===== config.mk =====
export PLATFORM = asap7
export DESIGN_NAME = hood_key_conditioner
export DESIGN_NICKNAME = d
export VERILOG_FILES = /design/src/rtl/hood_pkg.sv /design/src/rtl/key_debounce.sv /design/src/rtl/hood_key_conditioner.sv
export SDC_FILE = /design/constraint.sdc
export NUM_CORES = 1
export LEC_CHECK = 0
export ABC_AREA = 0
export ABC_CLOCK_PERIOD_IN_PS = 270
export CAP_MARGIN = 20
export CORE_ASPECT_RATIO = 1.5
export CORE_MARGIN = 0.75
export CORE_UTILIZATION = 62
export CORNER = BC
export DETAILED_ROUTE_END_ITERATION = 8
export DONT_BUFFER_PORTS = 1
export HOLD_SLACK_MARGIN = 3.0
export PLACE_DENSITY = 0.89
export SLEW_MARGIN = 15
export SYNTH_ARGS = -nofsm -noshare
export SYNTH_HDL_FRONTEND = slang
export SYNTH_SLANG_ARGS = --single-unit

===== constraint.sdc =====
# times in ps, capacitances in fF
create_clock -name clk -period 270 [get_ports clk]
set_clock_uncertainty 10 [all_clocks]
set_input_delay 54 -clock clk [delete_from_list [all_inputs] [get_ports clk]]
set_output_delay 54 -clock clk [all_outputs]
set_load 2 [all_outputs]

===== src/rtl/hood_pkg.sv =====
// hood_pkg: key indices, default timing constants and the press-event priority
// arbiter shared by the key conditioner and the hood controller.
package hood_pkg;

  localparam int KEY_POWER  = 0;
  localparam int KEY_MENU   = 1;
  localparam int KEY_SPEED1 = 2;
  localparam int KEY_SPEED2 = 3;
  localparam int KEY_SPEED3 = 4;
  localparam int KEY_CLEAN  = 5;
  localparam int NUM_KEYS   = 6;

  localparam int DEFAULT_DEBOUNCE_TIME   = 1_000_000;
  localparam int DEFAULT_LONG_PRESS_TIME = 300_000_000;

  typedef enum logic [2:0] {
    CMD_NONE   = 3'd0,
    CMD_POWER  = 3'd1,
    CMD_MENU   = 3'd2,
    CMD_CLEAN  = 3'd3,
    CMD_SPEED3 = 3'd4,
    CMD_SPEED2 = 3'd5,
    CMD_SPEED1 = 3'd6
  } cmd_e;

  // Fixed priority: losers in the same cycle are simply dropped.
  function automatic cmd_e arbitrate(input logic [NUM_KEYS-1:0] press);
    cmd_e cmd;
    if (press[KEY_POWER])       cmd = CMD_POWER;
    else if (press[KEY_MENU])   cmd = CMD_MENU;
    else if (press[KEY_CLEAN])  cmd = CMD_CLEAN;
    else if (press[KEY_SPEED3]) cmd = CMD_SPEED3;
    else if (press[KEY_SPEED2]) cmd = CMD_SPEED2;
    else if (press[KEY_SPEED1]) cmd = CMD_SPEED1;
    else                        cmd = CMD_NONE;
    return cmd;
  endfunction

endpackage


===== src/rtl/key_debounce.sv =====
// key_debounce: 2-flop synchroniser plus all-or-nothing debounce for one raw key;
// emits the stable level and a one-cycle pulse on each accepted 0->1 change.
module key_debounce
  import hood_pkg::*;
#(
  parameter int DEBOUNCE_TIME = DEFAULT_DEBOUNCE_TIME
) (
  input  logic clk,
  input  logic rst,
  input  logic i_raw,
  output logic o_level,
  output logic o_press
);

  localparam int CNT_W = $clog2(DEBOUNCE_TIME + 1);
  localparam logic [CNT_W-1:0] CNT_FLIP = CNT_W'(DEBOUNCE_TIME);

  logic             r_sync1;
  logic             r_sync2;
  logic             r_stable;
  logic             r_press;
  logic [CNT_W-1:0] r_cnt;

  // Any bounce back to the stable value discards the accumulated count.
  always_ff @(posedge clk or negedge rst) begin
    if (!rst) begin
      r_sync1  <= 1'b0;
      r_sync2  <= 1'b0;
      r_stable <= 1'b0;
      r_press  <= 1'b0;
      r_cnt    <= '0;
    end else begin
      r_sync1 <= i_raw;
      r_sync2 <= r_sync1;
      r_press <= 1'b0;
      if (r_sync2 == r_stable) begin
        r_cnt <= '0;
      end else if (r_cnt >= CNT_FLIP) begin
        r_stable <= r_sync2;
        r_press  <= r_sync2;
        r_cnt    <= '0;
      end else begin
        r_cnt <= r_cnt + CNT_W'(1);
      end
    end
  end

  assign o_level = r_stable;
  assign o_press = r_press;

endmodule


===== src/rtl/hood_key_conditioner.sv =====
// hood_key_conditioner: debounces the six panel keys, arbitrates press events and
// drives power_status plus one-cycle command strobes. Macro: HOOD_LONG_PRESS_POWER_OFF_EN.
module hood_key_conditioner
  import hood_pkg::*;
#(
  parameter int DEBOUNCE_TIME   = DEFAULT_DEBOUNCE_TIME,
  parameter int LONG_PRESS_TIME = DEFAULT_LONG_PRESS_TIME
) (
  input  logic                clk,
  input  logic                rst,
  input  logic                btn_power,
  input  logic                btn_menu,
  input  logic                btn_speed1,
  input  logic                btn_speed2,
  input  logic                btn_speed3,
  input  logic                btn_clean,
  output logic                power_status,
  output logic                menu,
  output logic                speed1,
  output logic                speed2,
  output logic                speed3,
  output logic                clean,
  output logic [NUM_KEYS-1:0] key_level
);

  logic [NUM_KEYS-1:0] w_raw;
  logic [NUM_KEYS-1:0] w_level;
  logic [NUM_KEYS-1:0] w_press;
  cmd_e                w_cmd;
  logic                w_power_next;
  logic                r_power;
  logic                r_menu;
  logic                r_speed1;
  logic                r_speed2;
  logic                r_speed3;
  logic                r_clean;

  if (DEBOUNCE_TIME < 1 || LONG_PRESS_TIME < 1) begin : g_param_check
    $error("hood_key_conditioner: timing parameters must be positive");
  end

  assign w_raw = {btn_clean, btn_speed3, btn_speed2, btn_speed1, btn_menu, btn_power};

  for (genvar g = 0; g < NUM_KEYS; g++) begin : g_key
    key_debounce #(
      .DEBOUNCE_TIME(DEBOUNCE_TIME)
    ) u_key_debounce (
      .clk    (clk),
      .rst    (rst),
      .i_raw  (w_raw[g]),
      .o_level(w_level[g]),
      .o_press(w_press[g])
    );
  end

  assign w_cmd = arbitrate(w_press);

`ifdef HOOD_LONG_PRESS_POWER_OFF_EN
  localparam int HOLD_W = $clog2(LONG_PRESS_TIME + 1);
  localparam logic [HOLD_W-1:0] HOLD_MAX = HOLD_W'(LONG_PRESS_TIME);

  logic [HOLD_W-1:0] r_hold;
  logic              r_hold_en;

  // The hold timer runs only for a press that began while already powered.
  always_ff @(posedge clk or negedge rst) begin
    if (!rst) begin
      r_hold    <= '0;
      r_hold_en <= 1'b0;
    end else if (!w_level[KEY_POWER]) begin
      r_hold    <= '0;
      r_hold_en <= 1'b0;
    end else if ((w_press[KEY_POWER] && r_power) || r_hold_en) begin
      r_hold_en <= 1'b1;
      if (r_hold != HOLD_MAX) r_hold <= r_hold + HOLD_W'(1);
    end
  end

  always_comb begin
    w_power_next = r_power;
    if (w_cmd == CMD_POWER && !r_power) begin
      w_power_next = 1'b1;
    end else if (r_hold_en && r_hold == HOLD_MAX) begin
      w_power_next = 1'b0;
    end else begin
      w_power_next = r_power;
    end
  end
`else
  always_comb begin
    w_power_next = r_power;
    if (w_cmd == CMD_POWER) begin
      w_power_next = ~r_power;
    end else begin
      w_power_next = r_power;
    end
  end
`endif

  // Strobes are gated by the power level held before this cycle's update.
  always_ff @(posedge clk or negedge rst) begin
    if (!rst) begin
      r_power  <= 1'b0;
      r_menu   <= 1'b0;
      r_speed1 <= 1'b0;
      r_speed2 <= 1'b0;
      r_speed3 <= 1'b0;
      r_clean  <= 1'b0;
    end else begin
      r_power  <= w_power_next;
      r_menu   <= r_power && (w_cmd == CMD_MENU);
      r_speed1 <= r_power && (w_cmd == CMD_SPEED1);
      r_speed2 <= r_power && (w_cmd == CMD_SPEED2);
      r_speed3 <= r_power && (w_cmd == CMD_SPEED3);
      r_clean  <= r_power && (w_cmd == CMD_CLEAN);
    end
  end

  assign power_status = r_power;
  assign menu         = r_menu;
  assign speed1       = r_speed1;
  assign speed2       = r_speed2;
  assign speed3       = r_speed3;
  assign clean        = r_clean;
  assign key_level    = w_level;

endmodule

==> flow_metrics.py, run 1 <==
metrics = {
    "cells_and_area": {
        "stdcell_count": 924,
        "final_util_pct": 73.9,
        "drive_gt1_share_pct": 23.1,
        "area_growth_pct": 17.8,
        "num-fill-cells": 684,
        "layout.nets": 807,
        "insertedDiodeCount": 0,
    },
    "place": {
        "gp_congestion": 0.555,
        "hpwlAfterDp_um": 1060,
        "dp.cells": 866,
        "numPortBuffers": 0,
        "pre_cts_slack_ps": 23.0,
    },
    "global_routing": {
        "grt_max_degree": 151,
        "grt.total_usage_pct": 9.99,
        "grt_pass1_wl_um": 2660,
        "grt-ovfl-total": 0,
        "grt_pass1_vias": 5991,
    },
    "yosys": {
        "ys.flop_type": "DFFASRHQNx1",
        "synth.most_common_cell": "DFFASRHQNx1",
        "synthesis.area_um2": 100,
        "synth_async_sr_flop_share_pct": 100,
        "synth.area.top_cells": "DFFASRHQNx1, AND3x1, NAND2x1",
        "avgSynthCellArea_um2": 0.167,
        "synth_top_area_share_pct": 56.8,
        "synth_common_cells": "DFFASRHQNx1, AND3x1, NAND2x1",
        "ys_warn_count": 1,
        "yosysSeqAreaShare_pct": 56.8,
        "ys_ff_latch": 150,
        "yosysUniqueCellTypes": 27,
        "synth_cells": 601,
        "yosys.area.top_type": "DFFASRHQNx1",
    },
    "sta": {
        "worst_slack_ps": 19.1,
        "tightest_slew_ps": 183,
        "hold_viol": 0,
        "fin_crit_ps": 251,
        "fmax_ghz": 3.99,
        "timing.slew.headroom_pct": 42.8,
        "finalSetupViolations": 0,
        "setup_tns_ps": 0,
        "grt_setup_unrepaired": "false",
        "fin_crit_sh_pct": 92.9,
        "slew_viol_final": 0,
    },
    "worst_setup_path": {
        "cp.arrival_ps": 289,
        "critPathRequiredTime_ps": 308,
        "end_kind": "register",
        "r2r_slack_ps": 19,
        "crit_type": "reg -> reg",
        "worst_setup_path_start_kind": "register",
        "worstPathMaxFanout": 8,
    },
    "cts": {
        "clkLatencyLatePin_ps": 63,
        "cts_tree": "built",
        "cts-root-buf": "BUFx4",
        "cts_max_level": 4,
        "cts_buffers": 17,
        "clkSinkCount": 150,
        "cts_buffer_depth": 2,
        "clkSlewWorstSetupHoldPaths_ps": 11,
    },
    "die": {
        "rows": 57,
        "fp.dieW_um": 11.9,
        "core_um2": 160,
        "start_util_pct": 62.8,
        "io_pins": 20,
        "die_y_um": 17.1,
        "dieArea_um2": 203,
    },
    "power": {
        "power.density_mw_per_mm2": 12000,
        "p_total_mw": 1.41,
        "ir_worst_vdd_mv": 7.18,
        "leakage_nw": 53.2,
    },
    "drt": {
        "viasPerCell": 6.81,
        "routedLengthm2_um": 504,
        "routed_wirelength_um": 1600,
        "drtIter0Drc": 121,
        "top_layer_used": "M5",
        "drc": 0,
        "wl_m3_um": 930,
        "firstDrtPassIters": 4,
        "ant_nets": 0,
        "wl_m4_um": 134,
        "vias": 6293,
        "wire_per_inst_um": 1.73,
    },
    "job": {
        "max_cap_viol_count": 0,
    },
    "hold_path": {
        "hold_path.class": "in -> reg",
    },
    "run_status": {
        "status": "finished, final reports clean",
    },
}
-- cell type report --
cell class,instances,area (µm²),area share [%]
inverters,31,1.36,1.15
repair buffers,44,3.79,3.21
flip-flops and latches,150,56.9,48.2
clock inverters,1,0.0729,0.0618
clock buffers,29,5.13,4.35
tie cells,150,6.56,5.56
multi-input cells,405,40.8,34.6
well taps,114,3.32,2.82
-- power by group --
group	internal [mW]	switching (mW)	leakage [nW]
Clock	0.515	0.296	4.77
Sequential	0.496	0.0126	15.3
Combinational	0.0318	0.0591	33.2
-- final timing paths --
check	from	to	cells past startpoint
worst max-delay path	g_key[4].u_key_debounce.r_cnt[1]$_DFF_PN0_	g_key[4].u_key_debounce.r_cnt[16]$_DFF_PN0_	5
worst min-delay path	btn_speed3	g_key[4].u_key_debounce.r_sync1$_DFF_PN0_	3
worst max register to register	g_key[4].u_key_debounce.r_cnt[1]$_DFF_PN0_	g_key[4].u_key_debounce.r_cnt[16]$_DFF_PN0_	5
worst min register to register	g_key[5].u_key_debounce.r_sync1$_DFF_PN0_	g_key[5].u_key_debounce.r_sync2$_DFF_PN0_	1
max in group asynchronous	rst	g_key[1].u_key_debounce.r_cnt[16]$_DFF_PN0_	4
min in group asynchronous	rst	g_key[4].u_key_debounce.r_cnt[5]$_DFF_PN0_	3
-- registers in the layout, indices dropped and copies added (netlist names) --
signal                        flops
menu                              1
g_key.u_key_debounce.r_sync2      6
g_key.u_key_debounce.o_press      6
speed2                            1
speed3                            1
speed1                            1
g_key.u_key_debounce.r_cnt      120
clean                             1
power_status                      1
g_key.u_key_debounce.o_level      6
g_key.u_key_debounce.r_sync1      6
-- per-layer routing --
layer,up-vias,track usage (%)
M7,-,0
M6,0,0
M5,0,2.03
M4,21,3.02
M3,361,22.7
M2,3578,20.9
M1,2333,-
-- metrics by stage --
step	cell area [µm²]	hold slack, ps
floorplan	107	20.8
global placement	110	20.9
detailed placement	110	21.4
CTS	117	3.48
global route	118	5.07
finish	118	7.15
-- timing repair --
item / in CTS / in global routing
hold endpoints to repair: 156 / 58
hold buffers: 19 / 8
setup buffers: 0 / 0
-- cell usage in the layout, fill, tap and decap left out, types with 3 or more instances in the layout --
cell / count
XNOR2x2: 6
OR3x4: 4
OR5x1: 10
AND2x2: 32
NAND2x1: 66
NOR2x1: 6
AND4x1: 3
TIEHIx1: 150
BUFx2: 31
BUFx8: 5
DFFASRHQNx1: 150
BUFx10: 16
AO21x1: 3
OA211x2: 7
OAI21x1: 27
AND5x1: 5
AOI211x1: 10
AND3x1: 96
OA21x2: 10
BUFx3: 16
BUFx12: 3
INVx1: 31
XOR2x2: 24
OR3x1: 41
OR4x1: 23
OR2x2: 25
-- cell families after synthesis --
| kind of cell | after synthesis | synth area share, % |
|---|---|---|
| compound gates | 59 | 7.22 |
| xor+xnor | 30 | 4.80 |
| flops | 150 | 56.8 |
| simple gates | 316 | 28.8 |
| other cells | 1 | 0.0437 |
| buf+inv | 45 | 2.40 |
-- worst max-delay path, stage by stage, from the launching register on --
cell,delay [ps]
DFFASRHQNx1,52
OR5x2,43
OR5x1,51
OR3x4,40
XOR2x2,25
AND2x2,14
No activity file was read; power rests on OpenSTA's default activity.
==> run 2, diff against run 1 <==
Settings changed: RECOVER_POWER from default to 25.
==> run 2 against run 1 <==
Compared with the run above: the flow now finishes with violations (max-slew violations); sequential share of layout area increased by 0.14 points; sequential cell count unchanged; critical path depth unchanged; hold slack got worse by 0.18 ps; clock power about the same; critical endpoint unchanged.
==> flow_metrics.py, run 2 (synthesis results as in run 1) <==
metrics = {
    "sta": {
        "finalSetupViolations": 0,
        "setup_tns_ps": 0,
        "worst_slack_ps": 19.4,
        "timing.slew.headroom_pct": -7.85,
        "slew_viol_final": 46,
        "tightest_slew_ps": 345,
        "fin_crit_ps": 251,
        "grt_setup_unrepaired": "false",
        "fmax_ghz": 3.99,
        "fin_crit_sh_pct": 92.8,
        "whs_ps": 6.96,
        "hold_viol": 0,
    },
    "place": {
        "numPortBuffers": 0,
        "pre_cts_slack_ps": 23.0,
        "place_area_um2": 110,
        "hpwlAfterDp_um": 1060,
        "gp_congestion": 0.555,
        "dp.cells": 866,
    },
    "worst_setup_path": {
        "reg2reg_from": "g_key[4].u_key_debounce.r_cnt[1]$_DFF_PN0_",
        "reg2reg_depth": 5,
        "end_kind": "register",
        "cp.arrival_ps": 288,
        "r2r_slack_ps": 19,
        "critPathRequiredTime_ps": 308,
        "crit_type": "reg -> reg",
        "worst_setup_path_start_kind": "register",
        "worstPathMaxFanout": 8,
        "timing.rr.end": "g_key[4].u_key_debounce.r_cnt[16]$_DFF_PN0_",
    },
    "hold_path": {
        "hold_path_end": "g_key[4].u_key_debounce.r_sync1$_DFF_PN0_",
        "hold_path_depth": 3,
        "hold_path.class": "in -> reg",
        "hold_start": "btn_speed3",
    },
    "drt": {
        "drtIter0Drc": 141,
        "ant_nets": 0,
        "vias": 6289,
        "drc": 0,
        "wire_per_inst_um": 1.73,
        "routed_wirelength_um": 1600,
        "firstDrtPassIters": 4,
        "viasPerCell": 6.81,
    },
    "cells_and_area": {
        "final_util_pct": 73.7,
        "final_cell_mix": "DFFASRHQNx1, TIEHIx1, AND3x1, NAND2x1, OR3x1",
        "layout.nets": 807,
        "design_area_um2": 118,
        "stdcell_count": 924,
        "area_growth_pct": 17.4,
        "top_register": "g_key.u_key_debounce.r_cnt",
        "drive_gt1_share_pct": 23.1,
        "insertedDiodeCount": 0,
        "largest_reg_flops": 120,
    },
    "job": {
        "max_cap_viol_count": 0,
    },
    "cts": {
        "cts_setup_buffers": 0,
        "cts_max_level": 4,
        "cts_tree": "built",
        "clkLatencyLatePin_ps": 63,
        "cts_buffers": 17,
        "clkSinkCount": 150,
        "clkSlewWorstSetupHoldPaths_ps": 11,
        "cts_buffer_depth": 2,
        "cts-root-buf": "BUFx4",
    },
    "die": {
        "dieArea_um2": 203,
        "start_util_pct": 62.8,
        "fp.dieW_um": 11.9,
        "die_y_um": 17.1,
        "rows": 57,
        "core_um2": 160,
        "io_pins": 20,
    },
    "power": {
        "power.density_mw_per_mm2": 12000,
        "leakage_nw": 52.8,
        "ir_worst_vdd_mv": 7.17,
        "p_total_mw": 1.41,
    },
    "global_routing": {
        "grt-ovfl-total": 0,
        "grt_pass1_wl_um": 2660,
        "grt_pass1_vias": 5991,
        "grt_max_degree": 151,
        "grt.total_usage_pct": 9.99,
    },
    "run_status": {
        "violations": "max-slew violations",
        "status": "finished with violations",
    },
}
## run 2: cell count changes in the layout (fill, tap and decap cells not counted)
cell / delta
BUFx2: +2
BUFx16f: -1
BUFx8: -1
## run 2: worst max-delay path, cell delays in order (launching register included)
cell	delay, ps
DFFASRHQNx1	52
OR5x2	43
OR5x1	51
OR3x4	40
XOR2x2	25
AND2x2	14
## run 2: how the worst max path moves through the flow
| stage | from | endpoint |
|---|---|---|
| detailed placement | g_key[4].u_key_debounce.r_cnt[1]$_DFF_PN0_ | g_key[4].u_key_debounce.r_cnt[16]$_DFF_PN0_ |
| global placement | g_key[4].u_key_debounce.r_cnt[1]$_DFF_PN0_ | g_key[4].u_key_debounce.r_cnt[16]$_DFF_PN0_ |
| global route | g_key[4].u_key_debounce.r_cnt[1]$_DFF_PN0_ | g_key[4].u_key_debounce.r_cnt[16]$_DFF_PN0_ |
| CTS | g_key[4].u_key_debounce.r_cnt[1]$_DFF_PN0_ | g_key[4].u_key_debounce.r_cnt[16]$_DFF_PN0_ |
| floorplan | g_key[4].u_key_debounce.r_cnt[0]$_DFF_PN0_ | g_key[4].u_key_debounce.r_cnt[16]$_DFF_PN0_ |
| finish | g_key[4].u_key_debounce.r_cnt[1]$_DFF_PN0_ | g_key[4].u_key_debounce.r_cnt[16]$_DFF_PN0_ |
## run 2: where the power goes
| group | leakage, nW | switching, mW | total [mW] | internal, mW |
|---|---|---|---|---|
| clock | 4.77 | 0.297 | 0.812 | 0.515 |
| combinational | 32.8 | 0.0590 | 0.0887 | 0.0297 |
| sequential | 15.3 | 0.0126 | 0.509 | 0.496 |
| total | 52.8 | 0.369 | 1.41 | 1.04 |
## run 2: repair_timing
item                                   in CTS  in global routing
endpoints found under the hold margin     156                 58
hold buffers                               19                  8
setup endpoints to repair                   0                  0
## run 2: layout make-up
cell class | instances | area, µm²
inverters | 31 | 1.36
clock buffers | 29 | 5.13
flip-flops and latches | 150 | 56.9
tie cells | 150 | 6.56
well taps | 114 | 3.32
clock inverters | 1 | 0.0729
repair buffers | 44 | 3.44
multi-input cells | 405 | 40.8
fillers | 685 | 42.0
## run 2: metal layers
metal | up-vias | routed length [µm] | GRT usage (%)
M1 | 2333 | - | -
M3 | 343 | 939 | 22.7
M4 | 21 | 127 | 3.02
M6 | 0 | 0 | 0
M7 | - | 0 | 0
M5 | 0 | 24 | 2.03
M2 | 3592 | 506 | 20.9
==> run 3, diff against run 2 <==
Settings changed: ABC_AREA 0 to 1, ABC_CLOCK_PERIOD_IN_PS 270 to default.
==> run 3 against run 2 <==
Compared with the run above: worst setup slack improved by 15 ps; register-to-register slack better by 30 ps; sequential share of layout area decreased by 8.7 points; clock-buffer cell count is 2 lower; cell count grew 27%; the run ends with max-capacitance violations, max-slew violations unresolved; total power grew 0.44%.
==> flow_metrics.py, run 3 <==
metrics = {
    "yosys": {
        "synth.area.top_cells": "DFFASRHQNx1, NOR2x1, NAND2x1",
        "synth.most_common_cell": "NOR2x1",
        "ys_ff_latch": 150,
        "yosysSeqAreaShare_pct": 44.7,
        "yosys.area.top_type": "DFFASRHQNx1",
        "synth_async_sr_flop_share_pct": 100,
        "yosysUniqueCellTypes": 31,
        "synth_common_cells": "NOR2x1, DFFASRHQNx1, INVx1",
        "ys_warn_count": 1,
        "synth_cells": 853,
        "synth_top_area_share_pct": 44.7,
        "ys.flop_type": "DFFASRHQNx1",
        "synthesis.area_um2": 127,
        "avgSynthCellArea_um2": 0.149,
    },
    "cells_and_area": {
        "layout.nets": 1042,
        "insertedDiodeCount": 0,
        "top_register": "g_key.u_key_debounce.r_cnt",
        "final_common_cell": "NOR2x1",
        "drive_gt1_share_pct": 20.7,
        "final_cell_mix": "NOR2x1, DFFASRHQNx1, TIEHIx1, INVx1, NAND2x1",
        "area_growth_pct": 12.7,
        "largest_reg_flops": 120,
        "stdcell_count": 1175,
    },
    "worst_setup_path": {
        "worst_setup_path_start_kind": "input pin",
        "worstPathMaxFanout": 150,
        "cp.arrival_ps": 314,
        "end_kind": "async pin",
        "crit_type": "in -> async",
        "critPathRequiredTime_ps": 347,
    },
    "job": {
        "max_cap_viol_count": 1,
    },
    "place": {
        "numPortBuffers": 0,
        "dp.cells": 1117,
        "hpwlAfterDp_um": 1260,
        "gp_congestion": 0.563,
    },
    "global_routing": {
        "grt_max_degree": 151,
        "grt_pass1_wl_um": 3080,
        "grt.total_usage_pct": 9.20,
        "grt_pass1_vias": 7167,
        "grt-ovfl-total": 0,
    },
    "cts": {
        "clkLatencyLatePin_ps": 63,
        "cts_tree": "built",
        "clkSinkCount": 150,
        "cts-root-buf": "BUFx4",
        "cts_buffer_depth": 2,
        "cts_buffers": 17,
        "clkSlewWorstSetupHoldPaths_ps": 11,
        "cts_max_level": 4,
    },
    "sta": {
        "fmax_ghz": 4.24,
        "finalSetupViolations": 0,
        "hold_viol": 0,
        "tightest_slew_ps": 514,
        "grt_setup_unrepaired": "false",
        "slew_viol_final": 151,
        "setup_tns_ps": 0,
        "whs_ps": 6.60,
        "fin_crit_sh_pct": 87.4,
        "fin_crit_ps": 236,
        "timing.slew.headroom_pct": -60.5,
    },
    "run_status": {
        "status": "finished with violations",
        "violations": "max-capacitance violations, max-slew violations",
    },
    "drt": {
        "wl_m3_um": 1020,
        "vias": 7170,
        "drc": 0,
        "viasPerCell": 6.10,
        "wire_per_inst_um": 1.49,
        "wl_m4_um": 98,
        "routed_wirelength_um": 1750,
        "firstDrtPassIters": 4,
        "routedLengthm2_um": 599,
        "ant_nets": 0,
        "drtIter0Drc": 152,
    },
    "die": {
        "io_pins": 20,
        "fp.dieW_um": 13.2,
        "rows": 64,
        "die_y_um": 19.0,
        "core_um2": 202,
        "dieArea_um2": 251,
        "start_util_pct": 63.1,
    },
    "hold_path": {
        "hold_path.class": "in -> reg",
    },
    "power": {
        "leakage_nw": 64.9,
        "ir_worst_vdd_mv": 3.64,
        "p_total_mw": 1.42,
        "power.density_mw_per_mm2": 9880,
    },
}
run 3: cell count changes in the layout (fill, tap and decap cells not counted), moves of 16 or more:
cell | before | now
NOR2x1 | 6 | 159
XOR2x2 | 24 | 43
AND3x1 | 96 | 22
AOI21x1 | 2 | 47
XNOR2x2 | 6 | 27
OR2x2 | 25 | 3
NOR3x1 | 0 | 23
NAND2x1 | 66 | 91
AND2x2 | 32 | 48
NAND3x1 | 0 | 38
INVx1 | 31 | 102
OR3x1 | 41 | 2
OR4x1 | 23 | 1
run 3: path summary, 6_finish.rpt:
kind,depth (start not counted),from,slack [ps],end
setup / recovery,3,rst,34,g_key[1].u_key_debounce.r_cnt[6]$_DFF_PN0_
hold / removal,3,btn_menu,7,g_key[1].u_key_debounce.r_sync1$_DFF_PN0_
setup reg to reg,6,g_key[4].u_key_debounce.r_cnt[14]$_DFF_PN0_,50,g_key[4].u_key_debounce.r_cnt[19]$_DFF_PN0_
hold reg to reg,1,g_key[2].u_key_debounce.r_sync1$_DFF_PN0_,21,g_key[2].u_key_debounce.r_sync2$_DFF_PN0_
max in group clk,6,g_key[4].u_key_debounce.r_cnt[14]$_DFF_PN0_,50,g_key[4].u_key_debounce.r_cnt[19]$_DFF_PN0_
min in group asynchronous,3,rst,96,g_key[0].u_key_debounce.r_cnt[11]$_DFF_PN0_
run 3: logic make-up (layout without fill, tap and decap cells):
group                  after synthesis  in the layout  synth area share (%)
other                                1            150                0.0344
AND/OR/NAND/NOR                    417            417                  33.3
AO/OA/AOI/OAI                       92             92                  8.19
flip-flops                         150            150                  44.7
buffers and inverters              123            168                  4.97
XOR/XNOR                            70             70                  8.82
run 3: final cells by class:
| cell class | count | area (µm²) |
|---|---|---|
| multi-input cells | 579 | 64.0 |
| inverters | 107 | 4.78 |
| well taps | 128 | 3.73 |
| flip-flops and latches | 150 | 56.9 |
| fillers | 954 | 58.2 |
| repair buffers | 29 | 2.16 |
| clock buffers | 27 | 4.83 |
| tie cells | 150 | 6.56 |
| clock inverters | 5 | 0.423 |
run 3: timing repair:
item,in CTS,in global routing
endpoints found under the setup margin,0,0
hold buffers,25,1
hold endpoints to repair,156,1
setup buffers,0,0
run 3: power breakdown:
group / internal (mW) / total (mW) / switching [mW]
clock network: 0.494 / 0.808 / 0.315
registers: 0.496 / 0.508 / 0.0120
logic: 0.0297 / 0.0993 / 0.0695
run 3: through the flow:
step | setup WS (ps) | cell area (µm²) | util [%]
4_1_cts | 53.9 | 143 | 71.2
2_1_floorplan | 61.3 | 134 | -
3_5_place_dp | 57.0 | 136 | 67.6
3_3_place_gp | 62.2 | 136 | 67.6
6_report | 33.9 | 143 | 71.1
5_1_grt | 29.0 | 143 | 71.1
run 3: per-layer routing:
metal | global-route usage (%) | share of wire, %
M7 | 0 | 0
M6 | 0 | 0
M5 | 2.66 | 1.9
M4 | 2.41 | 5.6
M3 | 21.4 | 58
M2 | 18.1 | 34
run 3: worst max-delay path: stages:
cell and delay [ps]:
BUFx2 10, BUFx2 12, BUFx2 163
